The PDK used here is IHP SG13G2 with a modified .lib file: the timing, capacitance and power values were changed, while the .lef, .gds and wire RC files are unchanged. All results below are for the modified .lib, and differ from what the original PDK gives.

[src/rtl/mem_arb_pkg.sv]
// Shared constants and enumerations for the fetch/data memory port arbiter.
package mem_arb_pkg;

  localparam int WORD_W         = 16;
  localparam int CELL_W         = 4;
  localparam int CELLS_PER_WORD = 4;

  typedef enum logic {
    IDLE,
    ACCESS
  } state_t;

  typedef enum logic {
    GNT_IF,
    GNT_D
  } grant_t;

endpackage

[src/rtl/mem_port_arbiter_cell_sequencer.sv]
// Walks the four consecutive memory cells of one word access: owns the cell
// counter, the wrapping cell address, MSB-first write nibbles and read assembly.
module cell_sequencer #(
  parameter int ADDR_W = 8,
  parameter int WORD_W = mem_arb_pkg::WORD_W,
  parameter int CELL_W = mem_arb_pkg::CELL_W
) (
  input  logic              clk,
  input  logic              rst,
  input  logic              load,
  input  logic              active,
  input  logic [ADDR_W-1:0] base_in,
  input  logic [WORD_W-1:0] wdata_in,
  input  logic [CELL_W-1:0] cell_rdata,
  output logic              last_cell,
  output logic [ADDR_W-1:0] cell_addr,
  output logic [CELL_W-1:0] cell_wdata,
  output logic [WORD_W-1:0] word_out
);

  import mem_arb_pkg::*;

  logic [1:0]               cnt;
  logic [ADDR_W-1:0]        base_q;
  logic [WORD_W-1:0]        wr_shift;
  logic [WORD_W-CELL_W-1:0] rd_shift;

  // Latch the access on load, then advance one cell per active cycle.
  always_ff @(posedge clk) begin
    if (rst) begin
      cnt      <= '0;
      base_q   <= '0;
      wr_shift <= '0;
      rd_shift <= '0;
    end else if (load) begin
      cnt      <= '0;
      base_q   <= base_in;
      wr_shift <= wdata_in;
      rd_shift <= '0;
    end else if (active) begin
      cnt      <= cnt + 2'd1;
      wr_shift <= wr_shift << CELL_W;
      rd_shift <= {rd_shift[WORD_W-2*CELL_W-1:0], cell_rdata};
    end
  end

  assign last_cell  = (cnt == 2'(CELLS_PER_WORD - 1));
  assign cell_addr  = base_q + ADDR_W'(cnt);
  assign cell_wdata = wr_shift[WORD_W-1 -: CELL_W];
  assign word_out   = {rd_shift, cell_rdata};

endmodule

[src/rtl/mem_port_arbiter.sv]
// Shares one single-port nibble-wide memory between an instruction-fetch port
// and a data port; each word takes four cell cycles plus one completion cycle.
module mem_port_arbiter #(
  parameter int ADDR_W = 8,
  parameter int WORD_W = mem_arb_pkg::WORD_W,
  parameter int CELL_W = mem_arb_pkg::CELL_W
) (
  input  logic              clk,
  input  logic              rst,
  input  logic              if_req,
  input  logic [WORD_W-1:0] if_addr,
  output logic              if_ready,
  output logic [WORD_W-1:0] if_rdata,
  output logic              if_stall,
  input  logic              d_req,
  input  logic              d_we,
  input  logic [WORD_W-1:0] d_addr,
  input  logic [WORD_W-1:0] d_wdata,
  output logic              d_ready,
  output logic [WORD_W-1:0] d_rdata,
  output logic              d_stall,
  output logic [ADDR_W-1:0] mem_addr,
  output logic              mem_we,
  output logic [CELL_W-1:0] mem_wdata,
  input  logic [CELL_W-1:0] mem_rdata
);

  import mem_arb_pkg::*;

  state_t            state_q;
  state_t            state_d;
  grant_t            gnt_q;
  grant_t            gnt_d;
  logic              grant_valid;
  logic              we_q;
  logic              last_was_data;
  logic              if_elig;
  logic              d_elig;
  logic              done;
  logic              last_cell;
  logic [ADDR_W-1:0] cell_addr;
  logic [CELL_W-1:0] cell_wdata;
  logic [WORD_W-1:0] word_out;
  logic [ADDR_W-1:0] seq_base;
  logic [WORD_W-1:0] seq_wdata;
  logic              unused_addr_bits;

  assign unused_addr_bits = ^{if_addr[WORD_W-1:ADDR_W], d_addr[WORD_W-1:ADDR_W]};

  // A port that is completing this cycle must not be regranted in the same cycle.
  assign if_elig = if_req & ~if_ready;
  assign d_elig  = d_req & ~d_ready;

  // Next-state and grant decision; data wins a tie unless it won the last one.
  always_comb begin
    state_d     = state_q;
    grant_valid = 1'b0;
    gnt_d       = GNT_D;
    case (state_q)
      IDLE: begin
        if (if_elig && d_elig) begin
          grant_valid = 1'b1;
          gnt_d       = last_was_data ? GNT_IF : GNT_D;
        end else if (d_elig) begin
          grant_valid = 1'b1;
          gnt_d       = GNT_D;
        end else if (if_elig) begin
          grant_valid = 1'b1;
          gnt_d       = GNT_IF;
        end
        if (grant_valid) begin
          state_d = ACCESS;
        end
      end
      ACCESS: begin
        if (last_cell) begin
          state_d = IDLE;
        end
      end
      default: state_d = IDLE;
    endcase
  end

  // FSM state register.
  always_ff @(posedge clk) begin
    if (rst) begin
      state_q <= IDLE;
    end else begin
      state_q <= state_d;
    end
  end

  // Remember who owns the access in flight and whether it writes.
  always_ff @(posedge clk) begin
    if (rst) begin
      gnt_q         <= GNT_IF;
      we_q          <= 1'b0;
      last_was_data <= 1'b0;
    end else if (grant_valid) begin
      gnt_q         <= gnt_d;
      we_q          <= (gnt_d == GNT_D) && d_we;
      last_was_data <= (gnt_d == GNT_D);
    end
  end

  assign done = (state_q == ACCESS) && last_cell;

  // Completion pulse and read-data capture on the last cell of an access.
  always_ff @(posedge clk) begin
    if (rst) begin
      if_ready <= 1'b0;
      d_ready  <= 1'b0;
      if_rdata <= '0;
      d_rdata  <= '0;
    end else begin
      if_ready <= done && (gnt_q == GNT_IF);
      d_ready  <= done && (gnt_q == GNT_D);
      if (done && !we_q) begin
        if (gnt_q == GNT_IF) begin
          if_rdata <= word_out;
        end else begin
          d_rdata <= word_out;
        end
      end
    end
  end

  assign seq_base  = (gnt_d == GNT_D) ? d_addr[ADDR_W-1:0] : if_addr[ADDR_W-1:0];
  assign seq_wdata = ((gnt_d == GNT_D) && d_we) ? d_wdata : '0;

  cell_sequencer #(
    .ADDR_W(ADDR_W),
    .WORD_W(WORD_W),
    .CELL_W(CELL_W)
  ) u_seq (
    .clk       (clk),
    .rst       (rst),
    .load      (grant_valid),
    .active    (state_q == ACCESS),
    .base_in   (seq_base),
    .wdata_in  (seq_wdata),
    .cell_rdata(mem_rdata),
    .last_cell (last_cell),
    .cell_addr (cell_addr),
    .cell_wdata(cell_wdata),
    .word_out  (word_out)
  );

  assign mem_addr  = (state_q == ACCESS) ? cell_addr : '0;
  assign mem_we    = (state_q == ACCESS) && we_q;
  assign mem_wdata = mem_we ? cell_wdata : '0;

  assign if_stall = if_req & ~if_ready;
  assign d_stall  = d_req & ~d_ready;

endmodule

[config.mk]
export PLATFORM = ihp-sg13g2
export DESIGN_NAME = mem_port_arbiter
export DESIGN_NICKNAME = d
export VERILOG_FILES = /design/src/rtl/mem_arb_pkg.sv /design/src/rtl/mem_port_arbiter_cell_sequencer.sv /design/src/rtl/mem_port_arbiter.sv
export SDC_FILE = /design/constraint.sdc
export NUM_CORES = 1
export LEC_CHECK = 0
export BUFFER_PORTS_ARGS = -buffer_cell sg13g2_buf_2
export CAP_MARGIN = 10
export CORE_MARGIN = 22
export CORE_UTILIZATION = 53
export DETAILED_ROUTE_END_ITERATION = 7
export HOLD_SLACK_MARGIN = 0.03
export LIB_FILES = /design/modified/sg13g2_stdcell_typ_1p20V_25C.lib
export PLACE_DENSITY = 0.82
export RECOVER_POWER = 25
export SETUP_SLACK_MARGIN = 0.1
export SLEW_MARGIN = 30
export SYNTH_ARGS = -nofsm -noshare
export SYNTH_HDL_FRONTEND = slang
export SYNTH_SLANG_ARGS = --single-unit
export TNS_END_PERCENT = 5
[constraint.sdc]
create_clock -name clk -period 1.5 [get_ports clk]
set_input_delay 0.3 -clock clk [delete_from_list [all_inputs] [get_ports clk]]
set_output_delay 0.3 -clock clk [all_outputs]
set_load 0.02 [all_outputs]
[ihp-sg13g2_excerpts/config.mk]
# From ihp-sg13g2/config.mk (excerpt)
# The design's config.mk overrides what is set with ?=.
export DONT_USE_CELLS += \
sg13g2_lgcp_1 \
sg13g2_sighold \
sg13g2_slgcp_1 \
sg13g2_dfrbp_2
export MIN_ROUTING_LAYER    ?= Metal2
export MAX_ROUTING_LAYER    ?= Metal5
[ihp-sg13g2_excerpts/tech.lef]
# From ihp-sg13g2/lef/sg13g2_tech.lef (excerpt)
LAYER Metal1
  TYPE ROUTING ;
  DIRECTION HORIZONTAL ;
  PITCH 0.42 ;
  WIDTH 0.16 ;
END Metal1
LAYER Metal2
  TYPE ROUTING ;
  DIRECTION VERTICAL ;
  PITCH 0.48 ;
  WIDTH 0.20 ;
END Metal2
LAYER Metal3
  TYPE ROUTING ;
  DIRECTION HORIZONTAL ;
  PITCH 0.42 ;
  WIDTH 0.20 ;
END Metal3
LAYER Metal4
  TYPE ROUTING ;
  DIRECTION VERTICAL ;
  PITCH 0.48 ;
  WIDTH 0.20 ;
END Metal4
LAYER Metal5
  TYPE ROUTING ;
  DIRECTION HORIZONTAL ;
  PITCH 0.42 ;
  WIDTH 0.20 ;
END Metal5
# From ihp-sg13g2/lef/sg13g2_stdcell.lef (excerpt)
SITE CoreSite
  CLASS CORE ;
  SIZE 0.48 BY 3.78 ;
END CoreSite
[ihp-sg13g2_excerpts/setRC.tcl]
# From ihp-sg13g2/setRC.tcl (excerpt)
# kohm/um and pF/um, for estimates until the routed wires are extracted.
set_layer_rc -layer Metal2 -resistance 2.53519E-03 -capacitance 1.69121E-04
set_layer_rc -layer Metal3 -resistance 1.54329E-03 -capacitance 1.82832E-04
set_layer_rc -layer Metal4 -resistance 6.31424E-04 -capacitance 1.66454E-04
set_layer_rc -layer Metal5 -resistance 6.84051E-04 -capacitance 8.57431E-05
set_wire_rc -signal -resistance 2.07259E-03 -capacitance 1.73072E-04
set_wire_rc -clock -resistance 2.48603E-03 -capacitance 1.44812E-04
[ihp-sg13g2_excerpts/modified/cells.lib]
/* modified .lib (not the original values) */
/* Excerpt of the modified library that the flow read. Cells: for some kinds of gate, the type with
   the most instances after synthesis of the first run. Some cells of the worst setup path after
   layout of the first run are included. Some of that path's arcs have their delay table, with only
   the index points near the path's slews and loads. The other tables are samples, cut to their
   first index points. Everything else is left out. */
/* /design/modified/sg13g2_stdcell_typ_1p20V_25C.lib (modified) */
library (sg13g2_stdcell_typ_1p20V_25C) {
  delay_model : table_lookup;
  capacitive_load_unit (1,pf);
  leakage_power_unit : "1pW";
  time_unit : "1ns";
  voltage_unit : "1V";
  input_threshold_pct_fall : 50;
  input_threshold_pct_rise : 50;
  nom_voltage : 1.2;
  output_threshold_pct_fall : 50;
  output_threshold_pct_rise : 50;
  slew_lower_threshold_pct_fall : 20;
  slew_lower_threshold_pct_rise : 20;
  slew_upper_threshold_pct_fall : 80;
  slew_upper_threshold_pct_rise : 80;
  power_lut_template (POWER_7x7ds1) {
    variable_1 : input_transition_time;
    variable_2 : total_output_net_capacitance;
  }
  lu_table_template (TIMING_DELAY_7x7ds1) {
    variable_1 : input_net_transition;
    variable_2 : total_output_net_capacitance;
  }
  power_lut_template (passive_POWER_7x1ds1) {
    variable_1 : input_transition_time;
  }
  cell (sg13g2_a21oi_1) {
    area : 9.072;
    cell_leakage_power : 111.043;
    pin (Y) {
      direction : "output";
      function : "!((A1*A2)+B1)";
      internal_power () {
        related_pin : "B1";
        rise_power (POWER_7x7ds1) {
          index_1 ("0.0186, 0.0966, 0.174");
          index_2 ("0.001, 0.0234");
          values ( \
            "0.00288826, 0.00346453", \
            "0.00281171, 0.00314401", \
            "0.00301004, 0.00304542" \
          );
        }
      }
    }
    pin (A1) {
      direction : "input";
      capacitance : 0.00256183;
      rise_capacitance : 0.00253803;
      fall_capacitance : 0.00258563;
    }
    pin (A2) {
      direction : "input";
      capacitance : 0.00259207;
      rise_capacitance : 0.00263145;
      fall_capacitance : 0.00255269;
    }
    pin (B1) {
      direction : "input";
      capacitance : 0.00244655;
      rise_capacitance : 0.00250648;
      fall_capacitance : 0.00238662;
    }
  }
  cell (sg13g2_a21oi_2) {
    area : 14.5152;
    pin (Y) {
      direction : "output";
      function : "!((A1*A2)+B1)";
      timing () {
        related_pin : "A1";
        timing_sense : negative_unate;
        timing_type : combinational;
        cell_fall (TIMING_DELAY_7x7ds1) {
          index_1 ("0.0186, 0.0966");
          index_2 ("0.001, 0.0468");
          values ( \
            "0.0487276, 0.180399", \
            "0.0860273, 0.237141" \
          );
        }
      }
      timing () {
        related_pin : "A2";
        timing_sense : negative_unate;
        timing_type : combinational;
        cell_rise (TIMING_DELAY_7x7ds1) {
          index_1 ("0.0186, 0.0966, 0.174");
          index_2 ("0.001, 0.0468, 0.078");
          values ( \
            "0.0688438, 0.250726, 0.372672", \
            "0.106041, 0.295456, 0.417573", \
            "0.127622, 0.333033, 0.456399" \
          );
        }
      }
    }
    pin (A1) {
      direction : "input";
      capacitance : 0.00494108;
      rise_capacitance : 0.00489439;
      fall_capacitance : 0.00498777;
    }
    pin (A2) {
      direction : "input";
      capacitance : 0.00516824;
      rise_capacitance : 0.00524566;
      fall_capacitance : 0.00509082;
    }
    pin (B1) {
      direction : "input";
      capacitance : 0.00479409;
      rise_capacitance : 0.0049144;
      fall_capacitance : 0.00467378;
    }
  }
  cell (sg13g2_and2_1) {
    area : 9.072;
    cell_leakage_power : 253.202;
    pin (X) {
      direction : "output";
      function : "(A*B)";
      timing () {
        related_pin : "A";
        timing_sense : positive_unate;
        timing_type : combinational;
        cell_rise (TIMING_DELAY_7x7ds1) {
          index_1 ("0.0186, 0.0966, 0.174");
          index_2 ("0.001, 0.0234");
          values ( \
            "0.0994462, 0.202623", \
            "0.147731, 0.252368", \
            "0.179416, 0.285293" \
          );
        }
      }
    }
    pin (A) {
      direction : "input";
      capacitance : 0.00226288;
      rise_capacitance : 0.00226449;
      fall_capacitance : 0.00226126;
    }
    pin (B) {
      direction : "input";
      capacitance : 0.00225715;
      rise_capacitance : 0.00230465;
      fall_capacitance : 0.00220964;
    }
  }
  cell (sg13g2_buf_1) {
    area : 7.2576;
    cell_leakage_power : 102.595;
    pin (X) {
      direction : "output";
      function : "A";
    }
    pin (A) {
      direction : "input";
      capacitance : 0.00235393;
      rise_capacitance : 0.00238444;
      fall_capacitance : 0.00232341;
    }
  }
  cell (sg13g2_buf_8) {
    area : 23.5872;
    pin (X) {
      direction : "output";
      function : "A";
      timing () {
        related_pin : "A";
        timing_sense : positive_unate;
        timing_type : combinational;
        cell_rise (TIMING_DELAY_7x7ds1) {
          index_1 ("0.0966, 0.174");
          index_2 ("0.001, 0.1872");
          values ( \
            "0.118972, 0.212973", \
            "0.150211, 0.246705" \
          );
        }
      }
    }
    pin (A) {
      direction : "input";
      capacitance : 0.00890841;
      rise_capacitance : 0.0090572;
      fall_capacitance : 0.00875963;
    }
  }
  cell (sg13g2_dfrbpq_1) {
    area : 48.9888;
    cell_leakage_power : 730.038;
    pin (Q) {
      direction : "output";
      function : "IQ";
      timing () {
        related_pin : "CLK";
        timing_sense : non_unate;
        timing_type : rising_edge;
        cell_rise (TIMING_DELAY_7x7ds1) {
          index_1 ("0.0186, 0.0966");
          index_2 ("0.001, 0.0234");
          values ( \
            "0.203206, 0.288023", \
            "0.252048, 0.337613" \
          );
        }
      }
    }
    pin (CLK) {
      direction : "input";
      capacitance : 0.0025758;
      rise_capacitance : 0.0027615;
      fall_capacitance : 0.00235916;
      internal_power () {
        rise_power (passive_POWER_7x1ds1) {
          index_1 ("0.0186, 0.0966, 0.174");
          values ( \
            "0.0130352, 0.0125794, 0.0126105" \
          );
        }
      }
    }
    pin (D) {
      direction : "input";
      capacitance : 0.00132025;
      rise_capacitance : 0.00131086;
      fall_capacitance : 0.00132964;
    }
    pin (RESET_B) {
      direction : "input";
      capacitance : 0.00473059;
      rise_capacitance : 0.00473983;
      fall_capacitance : 0.00472289;
    }
    ff (IQ,IQN) {
      clear : "RESET_B'";
      clocked_on : "CLK";
      next_state : "D";
    }
  }
  cell (sg13g2_inv_1) {
    area : 5.4432;
    cell_leakage_power : 78.124;
    pin (Y) {
      direction : "output";
      function : "!(A)";
      timing () {
        related_pin : "A";
        timing_sense : negative_unate;
        timing_type : combinational;
        cell_rise (TIMING_DELAY_7x7ds1) {
          index_1 ("0.0186, 0.0966");
          index_2 ("0.001, 0.0234, 0.039");
          values ( \
            "0.0230325, 0.0950845, 0.143513", \
            "0.0446134, 0.142664, 0.193023" \
          );
        }
      }
    }
    pin (A) {
      direction : "input";
      capacitance : 0.00203589;
      rise_capacitance : 0.00207263;
      fall_capacitance : 0.00199915;
    }
  }
  cell (sg13g2_mux2_1) {
    area : 18.144;
    cell_leakage_power : 243.876;
    pin (X) {
      direction : "output";
      function : "(!S*A0)+(S*A1)";
      timing () {
        related_pin : "A0";
        timing_sense : positive_unate;
        timing_type : combinational;
        cell_rise (TIMING_DELAY_7x7ds1) {
          index_1 ("0.0186, 0.0966, 0.174");
          index_2 ("0.001, 0.0234, 0.039");
          values ( \
            "0.0785401, 0.148746, 0.192875", \
            "0.113845, 0.184382, 0.228606", \
            "0.13787, 0.209294, 0.253661" \
          );
        }
      }
    }
    pin (A0) {
      direction : "input";
      capacitance : 0.00186297;
      rise_capacitance : 0.00189142;
      fall_capacitance : 0.00183451;
    }
    pin (A1) {
      direction : "input";
      capacitance : 0.00193269;
      rise_capacitance : 0.00196102;
      fall_capacitance : 0.00190435;
    }
    pin (S) {
      direction : "input";
      capacitance : 0.00338371;
      rise_capacitance : 0.00341472;
      fall_capacitance : 0.0033527;
    }
  }
  cell (sg13g2_nand2_1) {
    area : 7.2576;
    cell_leakage_power : 108.869;
    pin (Y) {
      direction : "output";
      function : "!(A*B)";
      timing () {
        related_pin : "A";
        timing_sense : negative_unate;
        timing_type : combinational;
        cell_rise (TIMING_DELAY_7x7ds1) {
          index_1 ("0.0186, 0.0966, 0.174");
          index_2 ("0.001, 0.0234");
          values ( \
            "0.0268072, 0.102495", \
            "0.0515726, 0.152825", \
            "0.0639316, 0.192703" \
          );
        }
      }
      internal_power () {
        related_pin : "B";
        rise_power (POWER_7x7ds1) {
          index_1 ("0.0186, 0.0966, 0.174");
          index_2 ("0.001, 0.0234, 0.039");
          values ( \
            "0.00249359, 0.0026822, 0.00265065", \
            "0.00229858, 0.00250818, 0.00251482", \
            "0.0024473, 0.00242935, 0.00247679" \
          );
        }
      }
    }
    pin (A) {
      direction : "input";
      capacitance : 0.00193357;
      rise_capacitance : 0.00196152;
      fall_capacitance : 0.00190563;
    }
    pin (B) {
      direction : "input";
      capacitance : 0.00199534;
      rise_capacitance : 0.00207434;
      fall_capacitance : 0.00191633;
    }
  }
  cell (sg13g2_nor2_1) {
    area : 7.2576;
    cell_leakage_power : 86.2404;
    pin (Y) {
      direction : "output";
      function : "!(A+B)";
      timing () {
        related_pin : "A";
        timing_sense : negative_unate;
        timing_type : combinational;
        cell_rise (TIMING_DELAY_7x7ds1) {
          index_1 ("0.0186, 0.0966, 0.174");
          index_2 ("0.001, 0.0234");
          values ( \
            "0.0474011, 0.195396", \
            "0.07414, 0.230565", \
            "0.0886688, 0.261251" \
          );
        }
      }
    }
    pin (A) {
      direction : "input";
      capacitance : 0.00270621;
      rise_capacitance : 0.00268084;
      fall_capacitance : 0.00273157;
    }
    pin (B) {
      direction : "input";
      capacitance : 0.00259796;
      rise_capacitance : 0.00266357;
      fall_capacitance : 0.00253235;
    }
  }
  cell (sg13g2_o21ai_1) {
    area : 9.072;
    cell_leakage_power : 144.37;
    pin (Y) {
      direction : "output";
      function : "!((A1+A2)*B1)";
      timing () {
        related_pin : "A1";
        timing_sense : negative_unate;
        timing_type : combinational;
        cell_rise (TIMING_DELAY_7x7ds1) {
          index_1 ("0.0186, 0.0966");
          index_2 ("0.001, 0.0234, 0.039");
          values ( \
            "0.0882308, 0.295188, 0.436899", \
            "0.12586, 0.337962, 0.480047" \
          );
        }
      }
    }
    pin (A1) {
      direction : "input";
      capacitance : 0.00252866;
      rise_capacitance : 0.00259813;
      fall_capacitance : 0.00245919;
    }
    pin (A2) {
      direction : "input";
      capacitance : 0.00250545;
      rise_capacitance : 0.00264566;
      fall_capacitance : 0.00236525;
    }
    pin (B1) {
      direction : "input";
      capacitance : 0.00240722;
      rise_capacitance : 0.00247472;
      fall_capacitance : 0.00233973;
    }
  }
  cell (sg13g2_or3_1) {
    area : 12.7008;
    cell_leakage_power : 179.227;
    pin (X) {
      direction : "output";
      function : "(A+B+C)";
      timing () {
        related_pin : "C";
        timing_sense : positive_unate;
        timing_type : combinational;
        cell_fall (TIMING_DELAY_7x7ds1) {
          index_1 ("0.0966, 0.174");
          index_2 ("0.001, 0.0234");
          values ( \
            "0.223262, 0.342348", \
            "0.259697, 0.380848" \
          );
        }
      }
    }
    pin (A) {
      direction : "input";
      capacitance : 0.00186785;
      rise_capacitance : 0.00187546;
      fall_capacitance : 0.00186024;
    }
    pin (B) {
      direction : "input";
      capacitance : 0.00181989;
      rise_capacitance : 0.00184635;
      fall_capacitance : 0.00179343;
    }
    pin (C) {
      direction : "input";
      capacitance : 0.00173022;
      rise_capacitance : 0.00179956;
      fall_capacitance : 0.00166088;
    }
  }
  cell (sg13g2_tiehi) {
    area : 7.2576;
    cell_leakage_power : 98.1317;
    pin (L_HI) {
      direction : "output";
      function : "1";
    }
  }
  cell (sg13g2_xnor2_1) {
    area : 14.5152;
    cell_leakage_power : 274.621;
    pin (Y) {
      direction : "output";
      function : "!(A^B)";
      timing () {
        related_pin : "A";
        timing_sense : non_unate;
        timing_type : combinational;
        cell_rise (TIMING_DELAY_7x7ds1) {
          index_1 ("0.0186, 0.0966");
          index_2 ("0.001, 0.0234");
          values ( \
            "0.0734347, 0.25166", \
            "0.110616, 0.295087" \
          );
        }
      }
    }
    pin (A) {
      direction : "input";
      capacitance : 0.00432878;
      rise_capacitance : 0.00435433;
      fall_capacitance : 0.00430322;
    }
    pin (B) {
      direction : "input";
      capacitance : 0.003918;
      rise_capacitance : 0.0039344;
      fall_capacitance : 0.0039016;
    }
  }
}
The following results are with the modified .lib, not the original.
== Use of the excerpt's cells after synthesis of the first run ==
Instances and area
  nand2_1: count 81, total area 587.9 µm²
  dfrbpq_1: count 75, total area 3674.2 µm²
  a21oi_1: count 70, total area 635.0 µm²
  nor2_1: count 22, total area 159.7 µm²
  inv_1: count 21, total area 114.3 µm²
  and2_1: count 19, total area 172.4 µm²
  buf_1: count 17, total area 123.4 µm²
  o21ai_1: count 12, total area 108.9 µm²
  mux2_1: count 10, total area 181.4 µm²
  xnor2_1: count 4, total area 58.1 µm²
  buf_8: count 3, total area 70.8 µm²
  or3_1: count 3, total area 38.1 µm²
  a21oi_2: count 1, total area 14.5 µm²
  tiehi: count 1, total area 7.3 µm²
  other types (20): count 50, total area 552.8 µm²
  all cells: count 389, total area 6498.6 µm²

== Slew, load and delay along the final worst setup path of the first run ==
With extracted wires. A load is pins plus wire; the timer also models wire resistance, so a delay can differ from the table's value at that load.
Start of the path
  path kind: register to output
  launch clock arrival: 0.4376 ns
Arc by arc
  dfrbpq_1: pins CLK -> Q, edge in and out rise -> rise, wire delay to the input 0.0000 ns, input transition 0.0452 ns, fanout 3, output load 0.0101 pF, arc delay 0.2544 ns, output arrival 0.6920 ns
  a21o_1: pins A2 -> X, edge in and out rise -> rise, wire delay to the input 0.0001 ns, input transition 0.0656 ns, fanout 1, output load 0.0069 pF, arc delay 0.1664 ns, output arrival 0.8585 ns
  a21oi_2: pins A1 -> Y, edge in and out rise -> fall, wire delay to the input 0.0001 ns, input transition 0.0568 ns, fanout 7, output load 0.0255 pF, arc delay 0.1423 ns, output arrival 1.0010 ns
  or3_1: pins C -> X, edge in and out fall -> fall, wire delay to the input 0.0007 ns, input transition 0.1313 ns, fanout 1, output load 0.0098 pF, arc delay 0.2866 ns, output arrival 1.2883 ns
  a21oi_2: pins A2 -> Y, edge in and out fall -> rise, wire delay to the input 0.0001 ns, input transition 0.0858 ns, fanout 1, output load 0.0144 pF, arc delay 0.1560 ns, output arrival 1.4444 ns
  buf_8: pins A -> X, edge in and out rise -> rise, wire delay to the input 0.0003 ns, input transition 0.1377 ns, fanout 1, output load 0.0225 pF, arc delay 0.1465 ns, output arrival 1.5913 ns
At the end point
  data arrival time: 1.5915 ns
  data required time: 1.2000 ns
  slack: -0.3915 ns

The following results are with the modified .lib, not the original.
==> impl_metrics.ini, run 1 <==
[outcome]
outcome = finished, violations left
violations = fanout limit, setup timing

[setup_path]
crit_type = reg -> out
crit_path_end_kind = output port
startpoint = u_seq.base_q[0]
crit_required_ns = 1.20
rrSetupSlack_ns = -0.06
r2r_end = if_rdata[15]
reg2regPathDepth = 7
critPathCapture = mem_addr[5]
worstPathArrival_ns = 1.59
crit_path_start_kind = flip-flop
timing.rr.start = u_seq.cnt[0]
cp_max_fo = 7

[clock_network]
clock_sinks = 75
clk_pin_slew_worst_paths_ns = 0.05
htreeDepth = 4
cts_inserted_buffers = 17
hold_buffers = 0
root_buffer = buf_4
cts_tree = done
clk_latency_ns = 0.44
cts_buffer_depth = 2

[timing]
rsz0062_at_grt = yes
drv_fanout = 1
worst_slack_ns = -0.392
slew_viol_final = 0
setup_tns_ns = -3.76
fin_skew_ns = 0.00586
hold_viol = 0
layout_min_cycle_time_ns = 1.89
setup_viol = 23
relSlewSlack = 0.888
period_share = 1.26
fmax_ghz = 0.529
worstMarginPinSlew_ns = 0.280

[floorplan]
dieArea_um2 = 23900
io_pins = 106
row_count = 29
dieWidth_um = 155
taps = 0
die_h_um = 155
core_area_um2 = 12100
start_util = 0.537

[cells_and_area]
num_antenna_cells = 0
fin_util = 0.704
syn_to_final_growth_pct = 31.2
finalNetCount = 648
drive_gt1_frac = 0.212
multiInputGateArea_um2 = 2470
fill_cells = 611
design_area_um2 = 8530
fin_cells = 594
regArea_um2 = 3680

[logic_synthesis]
synth-simple-area-share = 0.190
ys_ff_latch = 75
ys_seq_area_frac = 0.565
yosys.area.top_type_share = 0.565
synthCells = 389
syn_area_per_cell_um2 = 16.7
yosys_warnings = 1
synth.distinct_cells = 34
synth-compound-area-share = 0.145
synth_area_leaders = dfrbpq_1, a21oi_1, nand2_1
synth_comb_area_leader = simple AND/OR/NAND/NOR gates
syn-cell-area_um2 = 6500
synth_area_leader_cell = dfrbpq_1
synth_mux_area_frac = 0.0279
synthXorXnorAreaFrac = 0.0112

[flow_run]
maxCapViolations = 0

[pwr]
max-vdd-ir-drop_mv = 8.70
power.density_nw_per_um2 = 567
p_leak_nw = 394

[routing]
route.detailed.drc = 0
first_pass_iters = 4
vias = 3079
ant_nets = 0
via_per_inst = 5.18
routed_wl_mm = 12.9
post_drt_wl_per_cell_um = 21.8
drt-initial-drc-count = 155

[global_routing]
grt_overflow = 0
grt_pass1_vias = 3238
antenna_found_initial = 0
grt_max_degree = 17
grtUsageTotal = 0.0752
grt_first_pass_wirelength_mm = 20.5

[min_path]
hold_path_class = in -> reg
hold_depth = 3

[place]
dp_hpwl_mm = 10.3
placed_area_um2 = 7920
gp_congestion = 0.555
place_inst = 568
io_buffers = 89
[layout by cell type, fill, tap and decap left out, types with 4 or more instances in the layout]
| cell type | n |
|---|---|
| a21oi_1 | 67 |
| a21oi_2 | 4 |
| a22oi_1 | 16 |
| and2_1 | 18 |
| buf_1 | 49 |
| buf_2 | 81 |
| buf_8 | 24 |
| dfrbpq_1 | 72 |
| inv_1 | 20 |
| mux2_1 | 10 |
| nand2_1 | 81 |
| nor2_1 | 22 |
| o21ai_1 | 12 |
| tiehi | 75 |
| xnor2_1 | 4 |
[registers in the layout (all words and copies together), names as in the netlist]
name,flops
state_q,1
d_ready,1
if_ready,1
last_was_data,1
u_seq.base_q,8
u_seq.cnt,2
if_rdata,16
u_seq.rd_shift,12
u_seq.wr_shift,16
we_q,1
d_rdata,16
[synth_stat cells]
master and number:
mux2_1 10, nor3_2 1, a22oi_1 16, inv_4 1, nand4_1 2, nand3_1 2, nor3_1 4, or2_1 1
xnor2_1 4, o21ai_1 12, dfrbpq_1 75, nand2b_2 1, inv_2 1, buf_1 17, and2_1 19, inv_1 21
and4_1 2, a21oi_2 1, nand2_1 81, buf_2 5, nor2_1 22, nand2b_1 3, a21o_1 1, xor2_1 1
or3_1 3, nand3b_1 1, nor2b_1 3, and3_1 2, buf_4 1, nor4_2 1, or4_1 1, tiehi 1
a21oi_1 70, buf_8 3
[final cells by class]
class | count | area share
inverter | 23 | 0.0157
multi-input combinational | 264 | 0.289
sequential | 75 | 0.432
timing repair buffer | 135 | 0.148
clock buffer | 22 | 0.0513
tie | 75 | 0.0638
[routing by layer]
layer   routed length [µm]  track usage  share of wire  vias to the layer above
Metal1                   -            -              -                     1690
Metal2                7580        0.203           0.59                     1347
Metal3                5220        0.110           0.40                       42
Metal4                 146            0          0.011                        0
Metal5                   0            0              0                        -
[how the worst min path moves through the flow]
stage | from | endpoint
after floorplan | u_seq.wr_shift[6] | u_seq.wr_shift[10]
after global placement | u_seq.wr_shift[11] | u_seq.wr_shift[15]
after detailed placement | if_rdata[3] | if_rdata[3]
after CTS | d_wdata[1] | u_seq.wr_shift[1]
after global routing | mem_rdata[0] | d_rdata[0]
final | d_wdata[0] | u_seq.wr_shift[0]
[worst max-delay path: stages (launching register included)]
cell      delay (ns)
dfrbpq_1        0.25
a21o_1          0.17
a21oi_2         0.14
or3_1           0.29
a21oi_2         0.16
buf_8           0.15
[timing repair]
action / 4_1_cts / 5_1_grt
setup buffers: 4 / 0
endpoints found under the hold margin: 0 / 0
setup endpoints to repair: 38 / 78
pin swaps: 5 / 2
resized for setup: 8 / 29
[logic make-up (layout without fill, tap and decap cells)]
family	after synthesis	count (layout)
xor gates and xnor gates	5	5
and+or+nand+nor	149	149
AOI/OAI and AO/OA	100	100
buffers and inverters	49	180
other	1	75
DFF	75	75
muxes	10	10
[power by group]
part	total, mW	switching, mW	internal, mW
clock network	1.32	0.512	0.805
logic	0.250	0.138	0.111
registers	3.27	0.0229	3.24
[metrics by stage]
step | hold WS [ns] | worst slack, ns | total power, mW
6_report | 0.0958 | -0.392 | 4.83
4_1_cts | 0.0769 | -0.388 | 4.84
3_5_place_dp | 0.379 | -0.0272 | 3.53
3_3_place_gp | 0.370 | 0.0312 | 3.52
2_1_floorplan | 0.363 | 0.0804 | 3.44
5_1_grt | 0.0750 | -0.505 | 4.96
Power figures use the tool's default switching activity.
==> inputs of run 2 (changes only) <==
--- a/config.mk
+++ b/config.mk
@@ -6,8 +6,7 @@
 export NUM_CORES = 1
 export LEC_CHECK = 0
 export BUFFER_PORTS_ARGS = -buffer_cell sg13g2_buf_2
-export CAP_MARGIN = 10
-export CORE_MARGIN = 22
+export CAP_MARGIN = 20
 export CORE_UTILIZATION = 53
 export DETAILED_ROUTE_END_ITERATION = 7
 export HOLD_SLACK_MARGIN = 0.03
The following results are with the modified .lib, not the original.
==> run 2 against run 1 <==
Effect of this change: the flow still finishes with violations (fanout limit, setup timing); sequential share of layout area increased by 0.18 points; die area decreased by 11%; non-clock buffer count increased by 1; clock skew about the same; worst hold slack got worse by 0.021 ns; worst setup slack improved by 0.048 ns; critical path depth increased by 1; design area decreased by 0.43%; sequential cell count unchanged; critical path type unchanged.
==> impl_metrics.ini, run 2 (same netlist as run 1, synthesis figures left out) <==
[timing]
relSlewSlack = 0.877
hold_viol = 0
whs_ns = 0.0748
slew_viol_final = 0
setup_viol = 13
period_share = 1.23
rsz0062_at_grt = yes
layout_min_cycle_time_ns = 1.84
worstMarginPinSlew_ns = 0.308
worst_slack_ns = -0.344
fmax_ghz = 0.542
fin_skew_ns = 0.00574
drv_fanout = 1

[cells_and_area]
fin_cells = 595
finalNetCount = 649
multiInputGateArea_um2 = 2460
drive_gt1_frac = 0.213
final_cell_mix = buf_2, nand2_1, tiehi, dfrbpq_1, a21oi_1
num_antenna_cells = 0
fill_cells = 556
final_common_cell = buf_2
regArea_um2 = 3680
largestRegisters = d_rdata x16, if_rdata x16, u_seq.wr_shift x16
syn_to_final_growth_pct = 30.6
design_area_um2 = 8490
fin_util = 0.727

[pwr]
p_leak_nw = 361
clockPowerShare = 0.271
power.internal_mw = 4.16
total_power_mw = 4.81
p_sw_frac = 0.136
max-vdd-ir-drop_mv = 4.50
p_switching_mw = 0.656
power.density_nw_per_um2 = 567
power_frac_seq = 0.679
p_comb_frac = 0.050

[place]
gp_congestion = 0.536
placed_area_um2 = 7950
io_buffers = 89
dp_hpwl_mm = 9.58
place_inst = 569

[floorplan]
io_pins = 106
dieArea_um2 = 21200
taps = 0
dieWidth_um = 146
row_count = 28
core_area_um2 = 11700
die_h_um = 146
start_util = 0.556

[setup_path]
worstPathArrival_ns = 1.54
critPathTopFamily = compound AO/OA/AOI/OAI gates
slowest_stage = dfrbpq_2
crit_type = reg -> out
cp_max_fo = 6
crit_required_ns = 1.20
cp_cell_sequence = and3_1 -> a21oi_2 -> buf_2 -> o21ai_1 -> a21oi_2 -> buf_2
timing.rr.start = u_seq.cnt[0]
worst-path-buf-inv = 2
crit_path_start_kind = flip-flop
crit_path_end_kind = output port
startpoint = u_seq.base_q[1]
slowest_delay_ns = 0.26

[clock_network]
cts_inserted_buffers = 17
clock_sinks = 75
clk_latency_ns = 0.44
cts_buffer_depth = 2
htreeDepth = 4
clk_pin_slew_worst_paths_ns = 0.04
root_buffer = buf_4
cts_tree = done

[routing]
vias = 3077
route.detailed.drc = 0
ant_nets = 0
first_pass_iters = 4
via_per_inst = 5.17
drt-initial-drc-count = 146
routed_wl_mm = 12.2
post_drt_wl_per_cell_um = 20.6

[outcome]
violations = fanout limit, setup timing
outcome = finished, violations left

[global_routing]
grt_pass1_vias = 3258
grt_first_pass_wirelength_mm = 19.9
grt_max_degree = 17
grt_overflow = 0
grtUsageTotal = 0.0817
antenna_found_initial = 0

[min_path]
hold_path_class = in -> reg
min_from = rst

[flow_run]
maxCapViolations = 0
[run 2: final timing paths]
check                            end  slack (ns)  depth (start not counted)
setup / recovery         mem_addr[6]       -0.34                          6
hold / removal                  we_q        0.07                          2
setup reg to reg         if_rdata[9]        0.03                          7
hold reg to reg   u_seq.wr_shift[15]        0.39                          2
[run 2: metal layers]
| layer | up-vias | routed length (µm) | track usage |
|---|---|---|---|
| Metal2 | 1351 | 7070 | 0.219 |
| Metal1 | 1690 | - | - |
| Metal3 | 33 | 5000 | 0.120 |
| Metal4 | 3 | 138 | 0 |
| Metal5 | - | 27 | 0 |
[run 2: per-stage QoR]
step / TNS [ns] / setup slack, ns
global route: -5.88 / -0.466
detailed placement: 0 / 0.0193
global placement: 0 / 0.0695
CTS: -3.30 / -0.374
finish: -3.02 / -0.344
floorplan: 0 / 0.0804
[run 2: power groups by stage]
stage                     Combinational [mW]  Clock (mW)  Sequential [mW]
after floorplan                        0.141           0             3.30
after CTS                              0.230        1.33             3.26
after global routing                   0.274        1.41             3.27
final                                  0.242        1.31             3.27
after detailed placement               0.225           0             3.31
after global placement                 0.218           0             3.31
[run 2: cell type report]
type                       count  share of cell area
tie                           75              0.0641
clock buffer                  22              0.0515
timing repair buffer         136               0.145
inverter                      23              0.0162
sequential                    75               0.433
multi-input combinational    264               0.289
[run 2: what timing repair did]
| item | CTS | global route |
|---|---|---|
| hold buffers | 0 | 0 |
| endpoints found under the setup margin | 32 | 66 |
| pin swaps | 8 | 4 |
| setup buffers | 3 | 1 |
| cloned | 0 | 0 |
| resized for setup | 9 | 23 |
[run 2: worst reg2reg max path, delay by kind of cell (launching register included)]
| kind | cells | stage delay [ns] |
|---|---|---|
| and+or+nand+nor | 3 | 0.49 |
| buffers and inverters | 3 | 0.46 |
| DFF | 1 | 0.25 |
| AOI/OAI and AO/OA | 1 | 0.10 |
